[src/rtl/conv_pkg.sv]
// Shared types and constants for the Sobel frame sequencer and convolution engine.
package conv_pkg;

  // Coordinate width shared with the convolution engine (covers 1280 x 960).
  localparam int COORD_W = 11;
  localparam int PIX_W   = 12;
  localparam int BEAT_W  = 22;

  localparam logic [1:0] MODE_H   = 2'd0;
  localparam logic [1:0] MODE_V   = 2'd1;
  localparam logic [1:0] MODE_ALT = 2'd2;

  typedef enum logic [2:0] {
    S_IDLE,
    S_ARM,
    S_STREAM,
    S_DRAIN,
    S_DONE
  } seq_state_e;

  // Filter direction for the frame being armed; the reserved mode behaves as horizontal.
  function automatic logic pick_dir(input logic [1:0] mode, input logic dir_next);
    case (mode)
      MODE_V:   pick_dir = 1'b1;
      MODE_ALT: pick_dir = dir_next;
      default:  pick_dir = 1'b0;
    endcase
  endfunction

endpackage

[src/rtl/pix_xy_counter.sv]
// Raster x/y counter: x wraps at WIDTH-1 and carries into y; flags the last pixel of a frame.
module pix_xy_counter
  import conv_pkg::*;
#(
  parameter int WIDTH  = 1280,
  parameter int HEIGHT = 960
) (
  input  logic               clk,
  input  logic               rst,
  input  logic               clr,
  input  logic               adv,
  output logic [COORD_W-1:0] x,
  output logic [COORD_W-1:0] y,
  output logic               last
);

  localparam logic [COORD_W-1:0] X_MAX = COORD_W'(WIDTH - 1);
  localparam logic [COORD_W-1:0] Y_MAX = COORD_W'(HEIGHT - 1);

  logic [COORD_W-1:0] x_q, x_d, y_q, y_d;

  // Next coordinate: clear wins, otherwise advance one pixel in raster order.
  always_comb begin
    x_d = x_q;
    y_d = y_q;
    if (clr) begin
      x_d = '0;
      y_d = '0;
    end else if (adv) begin
      if (x_q == X_MAX) begin
        x_d = '0;
        y_d = (y_q == Y_MAX) ? '0 : y_q + 1'b1;
      end else begin
        x_d = x_q + 1'b1;
      end
    end
  end

  // Coordinate registers.
  always_ff @(posedge clk) begin
    if (rst) begin
      x_q <= '0;
      y_q <= '0;
    end else begin
      x_q <= x_d;
      y_q <= y_d;
    end
  end

  assign x    = x_q;
  assign y    = y_q;
  assign last = (x_q == X_MAX) && (y_q == Y_MAX);

endmodule

[src/rtl/conv_frame_sequencer.sv]
// Frame-level controller for the 3x3 Sobel engine: tags pixels with x/y, drives the
// engine read strobe and direction, and detects drain/completion of each frame.
module conv_frame_sequencer
  import conv_pkg::*;
#(
  parameter int WIDTH    = 1280,
  parameter int HEIGHT   = 960,
  parameter int IDLE_GAP = 16
) (
  input  logic                clk,
  input  logic                rst,
  input  logic                start,
  input  logic [1:0]          cfg_mode,
  input  logic                pix_valid,
  input  logic [PIX_W-1:0]    pix_data,
  output logic                pix_ready,
  output logic                conv_read,
  output logic [PIX_W-1:0]    conv_data,
  output logic [COORD_W-1:0]  conv_x,
  output logic [COORD_W-1:0]  conv_y,
  output logic                conv_vertical,
  input  logic                conv_valid,
  output logic                busy,
  output logic                frame_done,
  output logic [BEAT_W-1:0]   out_count,
  output logic                err_overrun
);

  localparam int GAP_W = (IDLE_GAP > 1) ? $clog2(IDLE_GAP) : 1;
  localparam logic [GAP_W-1:0] GAP_LAST = GAP_W'(IDLE_GAP - 1);

  seq_state_e          state_q, state_d;
  logic                dir_q, dir_d, dir_next_q, dir_next_d;
  logic                conv_vertical_q, conv_vertical_d;
  logic                conv_read_q, conv_read_d;
  logic [PIX_W-1:0]    conv_data_q, conv_data_d;
  logic [COORD_W-1:0]  conv_x_q, conv_x_d, conv_y_q, conv_y_d;
  logic [GAP_W-1:0]    gap_q, gap_d;
  logic [BEAT_W-1:0]   beat_q, beat_d, out_count_q, out_count_d;
  logic                frame_done_q, frame_done_d;
  logic                err_q, err_d;

  logic                accept, xy_clr, xy_last;
  logic [COORD_W-1:0]  xy_x, xy_y;

  assign accept = pix_valid && (state_q == S_STREAM);
  assign xy_clr = (state_q == S_ARM);

  pix_xy_counter #(.WIDTH(WIDTH), .HEIGHT(HEIGHT)) u_xy (
    .clk  (clk),
    .rst  (rst),
    .clr  (xy_clr),
    .adv  (accept),
    .x    (xy_x),
    .y    (xy_y),
    .last (xy_last)
  );

  // Next-state, gap timer, beat counter and registered engine-side outputs.
  always_comb begin
    state_d         = state_q;
    dir_d           = dir_q;
    dir_next_d      = dir_next_q;
    conv_vertical_d = conv_vertical_q;
    conv_read_d     = 1'b0;
    conv_data_d     = conv_data_q;
    conv_x_d        = conv_x_q;
    conv_y_d        = conv_y_q;
    gap_d           = gap_q;
    beat_d          = beat_q;
    out_count_d     = out_count_q;
    frame_done_d    = 1'b0;
    // Pixels offered while we cannot take them are lost; flag it (IDLE drops silently).
    err_d = err_q | (pix_valid && (state_q == S_ARM || state_q == S_DRAIN || state_q == S_DONE));
    // Engine output beats, saturating so a runaway engine cannot wrap the count.
    if (conv_valid && (state_q == S_STREAM || state_q == S_DRAIN) && (beat_q != '1))
      beat_d = beat_q + 1'b1;
    case (state_q)
      S_IDLE: begin
        if (start) begin
          dir_d   = pick_dir(cfg_mode, dir_next_q);
          state_d = S_ARM;
        end
      end
      S_ARM: begin
        conv_vertical_d = dir_q;
        beat_d          = '0;
        gap_d           = '0;
        state_d         = S_STREAM;
      end
      S_STREAM: begin
        if (accept) begin
          conv_read_d = 1'b1;
          conv_data_d = pix_data;
          conv_x_d    = xy_x;
          conv_y_d    = xy_y;
          if (xy_last) state_d = S_DRAIN;
        end
      end
      S_DRAIN: begin
        if (conv_valid) begin
          gap_d = '0;
        end else if (gap_q == GAP_LAST) begin
          state_d      = S_DONE;
          frame_done_d = 1'b1;
        end else begin
          gap_d = gap_q + 1'b1;
        end
      end
      S_DONE: begin
        out_count_d = beat_q;
        if (cfg_mode == MODE_ALT) dir_next_d = ~dir_q;
        state_d = S_IDLE;
      end
      default: state_d = S_IDLE;
    endcase
  end

  // Sequencer state and registered outputs.
  always_ff @(posedge clk) begin
    if (rst) begin
      state_q         <= S_IDLE;
      dir_q           <= 1'b0;
      dir_next_q      <= 1'b0;
      conv_vertical_q <= 1'b0;
      conv_read_q     <= 1'b0;
      conv_data_q     <= '0;
      conv_x_q        <= '0;
      conv_y_q        <= '0;
      gap_q           <= '0;
      beat_q          <= '0;
      out_count_q     <= '0;
      frame_done_q    <= 1'b0;
      err_q           <= 1'b0;
    end else begin
      state_q         <= state_d;
      dir_q           <= dir_d;
      dir_next_q      <= dir_next_d;
      conv_vertical_q <= conv_vertical_d;
      conv_read_q     <= conv_read_d;
      conv_data_q     <= conv_data_d;
      conv_x_q        <= conv_x_d;
      conv_y_q        <= conv_y_d;
      gap_q           <= gap_d;
      beat_q          <= beat_d;
      out_count_q     <= out_count_d;
      frame_done_q    <= frame_done_d;
      err_q           <= err_d;
    end
  end

  assign pix_ready     = (state_q == S_STREAM);
  assign busy          = (state_q != S_IDLE);
  assign conv_read     = conv_read_q;
  assign conv_data     = conv_data_q;
  assign conv_x        = conv_x_q;
  assign conv_y        = conv_y_q;
  assign conv_vertical = conv_vertical_q;
  assign frame_done    = frame_done_q;
  assign out_count     = out_count_q;
  assign err_overrun   = err_q;

endmodule
[config.mk]
export PLATFORM = asap7
export DESIGN_NAME = conv_frame_sequencer
export DESIGN_NICKNAME = d
export VERILOG_FILES = /design/src/rtl/conv_pkg.sv /design/src/rtl/pix_xy_counter.sv /design/src/rtl/conv_frame_sequencer.sv
export SDC_FILE = /design/constraint.sdc
export NUM_CORES = 1
export LEC_CHECK = 0
export CAP_MARGIN = 20
export CELL_PAD_IN_SITES_DETAIL_PLACEMENT = 1
export CELL_PAD_IN_SITES_GLOBAL_PLACEMENT = 2
export CORE_ASPECT_RATIO = 1.2
export CORE_MARGIN = 2.5
export CORE_UTILIZATION = 41
export CORNER = TC
export DETAILED_ROUTE_END_ITERATION = 12
export DONT_BUFFER_PORTS = 1
export GPL_ROUTABILITY_DRIVEN = 0
export PLACE_DENSITY = 0.85
export SETUP_SLACK_MARGIN = 15.0
export SYNTH_ARGS = -nofsm -noshare
export SYNTH_HDL_FRONTEND = slang
export SYNTH_SLANG_ARGS = --single-unit
[constraint.sdc]
# times in ps, capacitances in fF
create_clock -name clk -period 390 [get_ports clk]
set_clock_uncertainty 20 [all_clocks]
set_input_delay 117 -clock clk [delete_from_list [all_inputs] [get_ports clk]]
set_output_delay 117 -clock clk [all_outputs]
set_load 0.5 [all_outputs]
==> summary.txt, run 1 <==
Status
  • Status: complete, no violations

Global route
  • Gr usage total: 0.0555
  • First-pass GRT wire length: 2.41 mm
  • Largest net degree at the start of global routing: between 60 and 70
  • Vias in the first global route: about 4700
  • GR Overflow Total: 0

Placement
  • Dpl hpwl: 1.11 mm
  • Placed Area: 74.8 µm²
  • Pre-CTS WS: 32.9 ps
  • I/O Buffers: 0

Worst setup path
  • WP data required: 253 ps
  • Kind of critical path: flip-flop to output pin
  • Buf+Inv Stages, Crit Path: 2
  • Crit path largest cell delay: between 50 and 60 ps
  • Critical path capture point type: output pin
  • CP max-delay cell: DFFHQNx1
  • Crit path launch type: flip-flop
  • CP max FO: 14
  • CP cell instances: BUFx4f -> AND3x1 -> INVx1
  • Top Family by Delay on Critical Path: flip-flops
  • WP data arrival: 227 ps

Clocking
  • TritonCTS clock tree: built
  • Max clock buf depth: 2
  • CTS sink cnt: ~110
  • Total CTS buffers: 17
  • H-tree levels: 4
  • Hold buffers post-CTS: 0
  • Root Buffer: BUFx4
  • CTS clk-pin slew, worst paths: around 13 ps
  • Worst skew pair latency: about 80 ps

Cells and area
  • # diodes: 0
  • Most frequent cells in the layout: DFFHQNx1, INVx1, OA211x2
  • FF/Latch Area: 33.0 µm²
  • Fin area: 80.7 µm²
  • Fin util: 0.464
  • Multi-input combinational cell area: 34.2 µm²
  • Layout area overhead: 10.3%
  • Fillcell total: roughly 1100
  • Commonest non-fill, non-tap cell in the layout: DFFHQNx1
  • Fraction of layout cells with a size suffix above 1: 0.309
  • Nets: 580

Power and ir drop
  • Pint: roughly 0.00066 W
  • PwrDens: 10300 nW/µm²
  • Comb pwr share: 0.043
  • Sw Pwr: 0.000171 W
  • Clock power share: 0.523
  • Seq pwr share: 0.433
  • Maximum VDD drop: 3.47 mV
  • Sw Ratio: 0.206
  • LEAKAGE: 76.8 nW

Floorplanning
  • IO Pins: between 80 and 90
  • Die Y: about 20 µm
  • Core ar.: 174 µm²
  • Initial core utilization: 0.421
  • Die width: between 15 and 20 µm
  • FP Rows: 53
  • DIE AREA: roughly 340 µm²

Drt
  • Via count: 4721
  • TritonRoute pass-1 iters: 4
  • Vias per cell: a little under 7
  • M4 WL: approximately 140 µm
  • Top sig layer: M5
  • M2 wire length: 573 µm
  • # DRC: 0
  • Antenna violation net count after detailed routing: 0
  • Drt initial violations: 143
  • M3 wire length: 749 µm
  • Wire per inst: 2.24 µm
  • WL final: roughly 1.5 mm

Synth
  • Yosys top cell area share: 0.450
  • Synth Area per Inst: 0.131 µm²
  • Synthesized flop and latch total: 113
  • Synth top area cells: DFFHQNx1, OA211x2, NAND2x1
  • Post-Synthesis Cell Area: 73.2 µm²
  • Mapped Cells: ~560
  • Yosys warns: 1
  • Count of cell types in the netlist: 29
  • Seq/Total Area, Yosys: 0.450
  • Post-synthesis net count: 578
  • Largest area contributor in the netlist: DFFHQNx1

Run
  • Max-Cap Viols: 0

Timing
  • Hold Slack: 7.87 ps
  • Final number of max-transition violations: 0
  • Final setup margin: roughly 26 ps
  • Post-layout min period: 364 ps
  • Fmax: 2750 MHz
  • Final Hold Violating Endpoints: 0
  • RSZ-0062 raised after global routing: no
  • Slew margin rel.: 0.520
  • Crit share post-route: 0.932
  • Setup TNS: 0 ps
  • Worst slew pin tran: about 150 ps
  • Final setup fails: 0

Worst hold path
  • Hold Crit Class: primary input to flip-flop
sequential cells by signal, summed over array words and instances (netlist names):
register and flops:
state_q 3, conv_read 1, u_xy.y 11, dir_q 1, err_overrun 1, beat_q 22
conv_vertical 1, out_count 22, conv_x 11, conv_y 11, gap_q 4, frame_done 1
dir_next_q 1, u_xy.x 11, conv_data 12
synthesized netlist by cell type:
library cell,instances
AO21x1,7
OA211x2,70
AND2x2,11
OA31x2,1
AOI211x1,4
OR2x2,28
XNOR2x2,4
AOI21x1,8
AND5x1,1
NOR2x1,9
AND3x2,2
AND3x1,19
BUFx6f,3
OR3x1,34
OR5x1,8
INVx1,87
XOR2x2,3
NAND2x1,61
BUFx2,25
AO211x2,1
OR4x1,16
NOR3x1,3
NAND2x2,1
AO31x2,1
AND4x1,7
OA21x2,13
AO32x1,1
DFFHQNx1,113
OAI21x1,18
cell type report:
class	count	area share
sequential	113	0.408
clock buffer	26	0.0665
inverter	87	0.0471
timing repair buffer	11	0.0123
multi-input combinational	331	0.423
tap	106	0.0383
clock inverter	5	0.00452
per-layer routing:
layer / up-vias / global-route usage
M1: 1910 / -
M3: 179 / 0.115
M6: 0 / 0
M7: - / 0
M4: 61 / 0.0293
M2: 2571 / 0.105
M5: 0 / 0.0214
cell families after synthesis:
logic type,share of synthesized area
buffers and inverters,0.0829
XOR/XNOR,0.0153
flip-flops,0.450
AO/OA/AOI/OAI,0.200
AND/OR/NAND/NOR,0.251
worst paths after layout:
check	from	to	slack, ps	cells after the start
setup / recovery	state_q[1]$_SDFFE_PP0P_	busy	26	3
hold / removal	rst	conv_vertical$_SDFFE_PP0P_	8	1
setup reg to reg	u_xy.x[3]$_SDFFE_PP0P_	u_xy.y[4]$_SDFFE_PP0P_	43	6
hold reg to reg	gap_q[3]$_SDFFE_PP0P_	gap_q[3]$_SDFFE_PP0P_	32	1
worst reg2reg max path, delay by kind of cell (launching register included):
| kind | cells | stage delay, ps |
|---|---|---|
| compound gates | 1 | 15 |
| buf+inv | 1 | 38 |
| flops | 1 | 68 |
| simple gates | 4 | 191 |
through the flow:
stage | std cells | power, W
after global routing | 679 | 0.000851
after floorplan | 559 | 0.000402
after global placement | 646 | 0.000406
after detailed placement | 646 | 0.000406
after CTS | 678 | 0.000837
final | 679 | 0.000830
power groups by stage:
stage	registers [W]	clock network (W)	logic, W
2_1_floorplan	0.000369	0	0.0000326
3_3_place_gp	0.000370	0	0.0000357
3_5_place_dp	0.000370	0	0.0000363
4_1_cts	0.000360	0.000440	0.0000371
5_1_grt	0.000360	0.000453	0.0000389
6_report	0.000360	0.000434	0.0000360
repair_timing:
action	CTS	global route
resized for setup	1	0
pin swaps	0	0
cloned	0	0
hold endpoints to repair	0	0
setup endpoints to repair	1	1
setup buffers	1	1
(Power assumes the default switching activity.)
==> inputs of run 2 (changes only) <==
- RECOVER_POWER: not set -> 100
- clock period: 390 -> 398 ps (I/O delays scaled with it)
==> summary.txt, run 2 (synthesis results as in run 1) <==
Floorplanning
  • Die Y: 19.6 µm
  • Initial core utilization: 0.421
  • IO Pins: 81
  • FP Rows: 53
  • DIE AREA: roughly 340 µm²
  • Die width: 17.2 µm
  • Core ar.: 174 µm²

Clocking
  • CTS clk-pin slew, worst paths: between 10 and 15 ps
  • Root Buffer: BUFx4
  • Max clock buf depth: 2
  • Post-CTS setup buffers: 0
  • Hold buffers post-CTS: 0
  • H-tree levels: 4
  • CTS sink cnt: around 110
  • Total CTS buffers: 17
  • TritonCTS clock tree: built
  • Worst skew pair latency: 83 ps

Cells and area
  • Nets: 578
  • Most frequent cells in the layout: DFFHQNx1, INVx1, OA211x2
  • Commonest non-fill, non-tap cell in the layout: DFFHQNx1
  • Fillcell total: 1096
  • Fin area: 80.6 µm²
  • Fraction of layout cells with a size suffix above 1: 0.308
  • Fin util: 0.463
  • # diodes: 0
  • Layout area overhead: 10.1%

Drt
  • Wire per inst: between 2 and 2.5 µm
  • Antenna violation net count after detailed routing: 0
  • Via count: roughly 4800
  • TritonRoute pass-1 iters: 4
  • Vias per cell: 7.08
  • # DRC: 0
  • Drt initial violations: 129
  • WL final: 1.53 mm

Placement
  • Dpl hpwl: 1.13 mm
  • Placed Area: roughly 75 µm²
  • I/O Buffers: 0

Global route
  • Vias in the first global route: 4665
  • Global route hottest layer: M3
  • M3 Track Usage GR: 0.114
  • GR Layer Usage M2: 0.107
  • First-pass GRT wire length: 2.39 mm
  • M4 usage: 0.0304
  • GR Overflow Total: 0
  • Largest net degree at the start of global routing: 63
  • Gr usage total: 0.0552

Worst setup path
  • Kind of critical path: flip-flop to output pin
  • Crit path launch type: flip-flop
  • Crit path largest cell delay: approximately 60 ps
  • WP data arrival: between 200 and 250 ps
  • CP max-delay cell: DFFHQNx1
  • Critical path capture point type: output pin
  • WP data required: 259 ps
  • CP cell instances: BUFx2 -> AND3x1 -> INVx1
  • CP max FO: 9

Timing
  • Slew margin rel.: 0.391
  • Final number of max-transition violations: 0
  • Crit share post-route: 0.948
  • Worst slew pin tran: around 200 ps
  • Setup TNS: 0 ps
  • Hold Slack: 8.21 ps
  • Final Hold Violating Endpoints: 0
  • Final setup fails: 0
  • Post-layout min period: 377 ps
  • RSZ-0062 raised after global routing: no
  • Fmax: 2650 MHz

Power and ir drop
  • Maximum VDD drop: around 2.8 mV
  • LEAKAGE: 76.2 nW
  • PwrDens: 10200 nW/µm²

Worst hold path
  • Hold Crit Class: primary input to flip-flop

Status
  • Status: complete, no violations

Run
  • Max-Cap Viols: 0
run 2: routing by layer:
metal | up-vias | wire length (µm)
M7 | - | 0
M6 | 0 | 0
M5 | 0 | 53
M4 | 54 | 132
M3 | 203 | 757
M2 | 2634 | 584
M1 | 1907 | -
run 2: layout make-up:
class,instances,area (µm²),share of cell area
inverter,87,3.81,0.0472
clock inverter,4,0.321,0.00398
sequential,113,33.0,0.409
multi-input combinational,331,34.2,0.424
timing repair buffer,9,0.744,0.00923
clock buffer,28,5.51,0.0684
tap,106,3.09,0.0384
run 2: worst paths after layout:
path	startpoint	to	slack [ps]	cells past startpoint
setup / recovery	state_q[2]$_SDFFE_PP0P_	busy	21	3
hold / removal	rst	conv_vertical$_SDFFE_PP0P_	8	1
setup reg to reg	state_q[1]$_SDFFE_PP0P_	conv_data[9]$_SDFFE_PP0P_	43	5
hold reg to reg	gap_q[3]$_SDFFE_PP0P_	gap_q[3]$_SDFFE_PP0P_	32	1
run 2: critical path, delay by kind of cell, from the launching register on:
kind                   cells  cell delay [ps]
flip-flops                 1               61
buffers and inverters      2               51
AND/OR/NAND/NOR            1               41
run 2: power breakdown:
| group | internal [W] | switching, W | total [W] |
|---|---|---|---|
| Sequential | 0.000349 | 0.00000373 | 0.000353 |
| Clock | 0.000288 | 0.000143 | 0.000431 |
| Combinational | 0.0000138 | 0.0000214 | 0.0000352 |
| Total | 0.000650 | 0.000168 | 0.000819 |
run 2: stage by stage:
stage / power [W] / cells / worst slack, ps
finish: 0.000819 / 678 / 20.6
global route: 0.000838 / 678 / 9.67
CTS: 0.000824 / 678 / 18.7
detailed placement: 0.000398 / 646 / 38.1
global placement: 0.000398 / 646 / 40.8
floorplan: 0.000394 / 559 / 38.2
run 2: what timing repair did:
item	in CTS	in global routing
gates resized for setup	1	1
gates cloned	0	0
setup endpoints to repair	1	1
pin swaps	0	0
==> inputs of run 3 (changes only) <==
- CORE_UTILIZATION: 41 -> 37
- PLACE_DENSITY: 0.85 -> 0.81
- clock period: 398 -> 315 ps (I/O delays scaled with it)
==> summary.txt, run 3 (synthesis results as in run 1) <==
Drt
  • # DRC: 0
  • Vias per cell: 6.81
  • Via count: ~5000
  • TritonRoute pass-1 iters: 4
  • WL final: between 1.5 and 2 mm
  • Drt initial violations: 82
  • M2 wire length: 593 µm
  • M3 wire length: between 800 and 900 µm
  • M4 WL: 154 µm
  • Wire per inst: ~2.2 µm
  • Antenna violation net count after detailed routing: 0

Timing
  • Crit share post-route: 0.997
  • Final Hold Violating Endpoints: 0
  • RSZ-0062 raised after global routing: yes
  • Setup TNS: 0 ps
  • Slew margin rel.: 0.687
  • Final number of max-transition violations: 0
  • Post-layout min period: 314 ps
  • Hold Slack: 9.51 ps
  • Worst slew pin tran: 100 ps
  • Fmax: 3180 MHz
  • Final setup fails: 0

Placement
  • Dpl hpwl: approximately 1.2 mm
  • Placed cells: 689
  • Placed Area: 78.6 µm²
  • I/O Buffers: 0

Clocking
  • CTS sink cnt: 113
  • H-tree levels: 4
  • Total CTS buffers: 17
  • Root Buffer: BUFx4
  • Worst skew pair latency: 82 ps
  • TritonCTS clock tree: built
  • CTS clk-pin slew, worst paths: 14 ps
  • Max clock buf depth: 2

Worst setup path
  • Critical path capture point type: output pin
  • Crit path largest cell delay: 63 ps
  • WP data required: 201 ps
  • CP max-delay cell: DFFHQNx2
  • CP max FO: 4
  • Top Family by Delay on Critical Path: flip-flops
  • Crit path launch type: flip-flop
  • CP cell instances: BUFx3 -> NAND2x2 -> NOR2x1
  • Kind of critical path: flip-flop to output pin
  • WP data arrival: around 200 ps
  • Buf+Inv Stages, Crit Path: 1

Floorplanning
  • Core ar.: 194 µm²
  • Die Y: between 20 and 25 µm
  • Initial core utilization: 0.378
  • Die width: 17.8 µm
  • DIE AREA: between 300 and 400 µm²
  • FP Rows: 56
  • IO Pins: 81

Cells and area
  • Nets: 628
  • Fin area: 86.2 µm²
  • Commonest non-fill, non-tap cell in the layout: DFFHQNx1
  • Most frequent cells in the layout: DFFHQNx1, INVx1, OA211x2
  • Fin util: 0.445
  • Layout area overhead: 17.8%
  • Fraction of layout cells with a size suffix above 1: 0.381
  • Finished Layout Cells: 734
  • # diodes: 0

Global route
  • GR Overflow Total: 0
  • First-pass GRT wire length: 2.54 mm
  • Largest net degree at the start of global routing: 50
  • Gr usage total: 0.0540
  • Vias in the first global route: 4943

Power and ir drop
  • Maximum VDD drop: 4.04 mV
  • LEAKAGE: 88.0 nW
  • PwrDens: 12200 nW/µm²

Worst hold path
  • Hold Crit Class: primary input to flip-flop

Status
  • Status: complete, no violations

Run
  • Max-Cap Viols: 0
run 3: changes by cell type in the layout (fill, tap and decap cells not counted), sizes merged:
cell / change
BUF: +50
run 3: final cells by class:
class / count / area (µm²)
Fill cell: 1206 / 107
Multi-Input combinational cell: 331 / 34.5
Sequential cell: 113 / 33.0
Clock buffer: 28 / 5.64
Timing Repair Buffer: 59 / 5.55
Inverter: 87 / 3.94
Tap cell: 112 / 3.27
Clock inverter: 4 / 0.292
run 3: report_power, final:
group	switching, W	internal, W
sequential	0.00000377	0.000441
combinational	0.0000304	0.0000241
clock	0.000181	0.000373
total	0.000215	0.000838
run 3: layer usage:
layer | GRT usage | share of wire | vias to the layer above
M7 | 0 | 0 | -
M2 | 0.104 | 0.37 | 2718
M1 | - | - | 2007
M5 | 0.0191 | 0.033 | 0
M3 | 0.114 | 0.50 | 209
M4 | 0.0263 | 0.095 | 61
M6 | 0 | 0 | 0
run 3: worst register-to-register path, stage delays in order (launching register included):
cell	delay, ps
DFFHQNx2	60
BUFx3	23
NAND2x2	11
OR4x1	45
OR5x1	53
BUFx6f	26
XOR2x2	37
AND2x2	19
run 3: per-stage QoR:
step / setup WS [ps] / total power, W
after floorplan: -8.79 / 0.000498
after global placement: 9.69 / 0.000505
after detailed placement: 8.83 / 0.000506
after CTS: -2.67 / 0.00106
after global routing: -9.41 / 0.00108
final: 1.01 / 0.00105
run 3: what timing repair did:
item | in CTS | in global routing
hold buffers | 1 | 0
endpoints found under the setup margin | 2 | 19
hold endpoints to repair | 3 | 0
gates cloned | 0 | 0
gates resized for setup | 7 | 7
setup buffers | 8 | 4
pin swaps | 3 | 8
run 3: final timing paths:
check / from / endpoint / slack [ps] / cells after the start
worst max-delay path: state_q[0]$_SDFFE_PP0P_ / pix_ready / 1 / 3
worst max register to register: state_q[0]$_SDFFE_PP0P_ / u_xy.y[0]$_SDFFE_PP0P_ / 7 / 7
worst min register to register: gap_q[3]$_SDFFE_PP0P_ / gap_q[3]$_SDFFE_PP0P_ / 32 / 1
worst min-delay path: conv_valid / gap_q[3]$_SDFFE_PP0P_ / 10 / 3
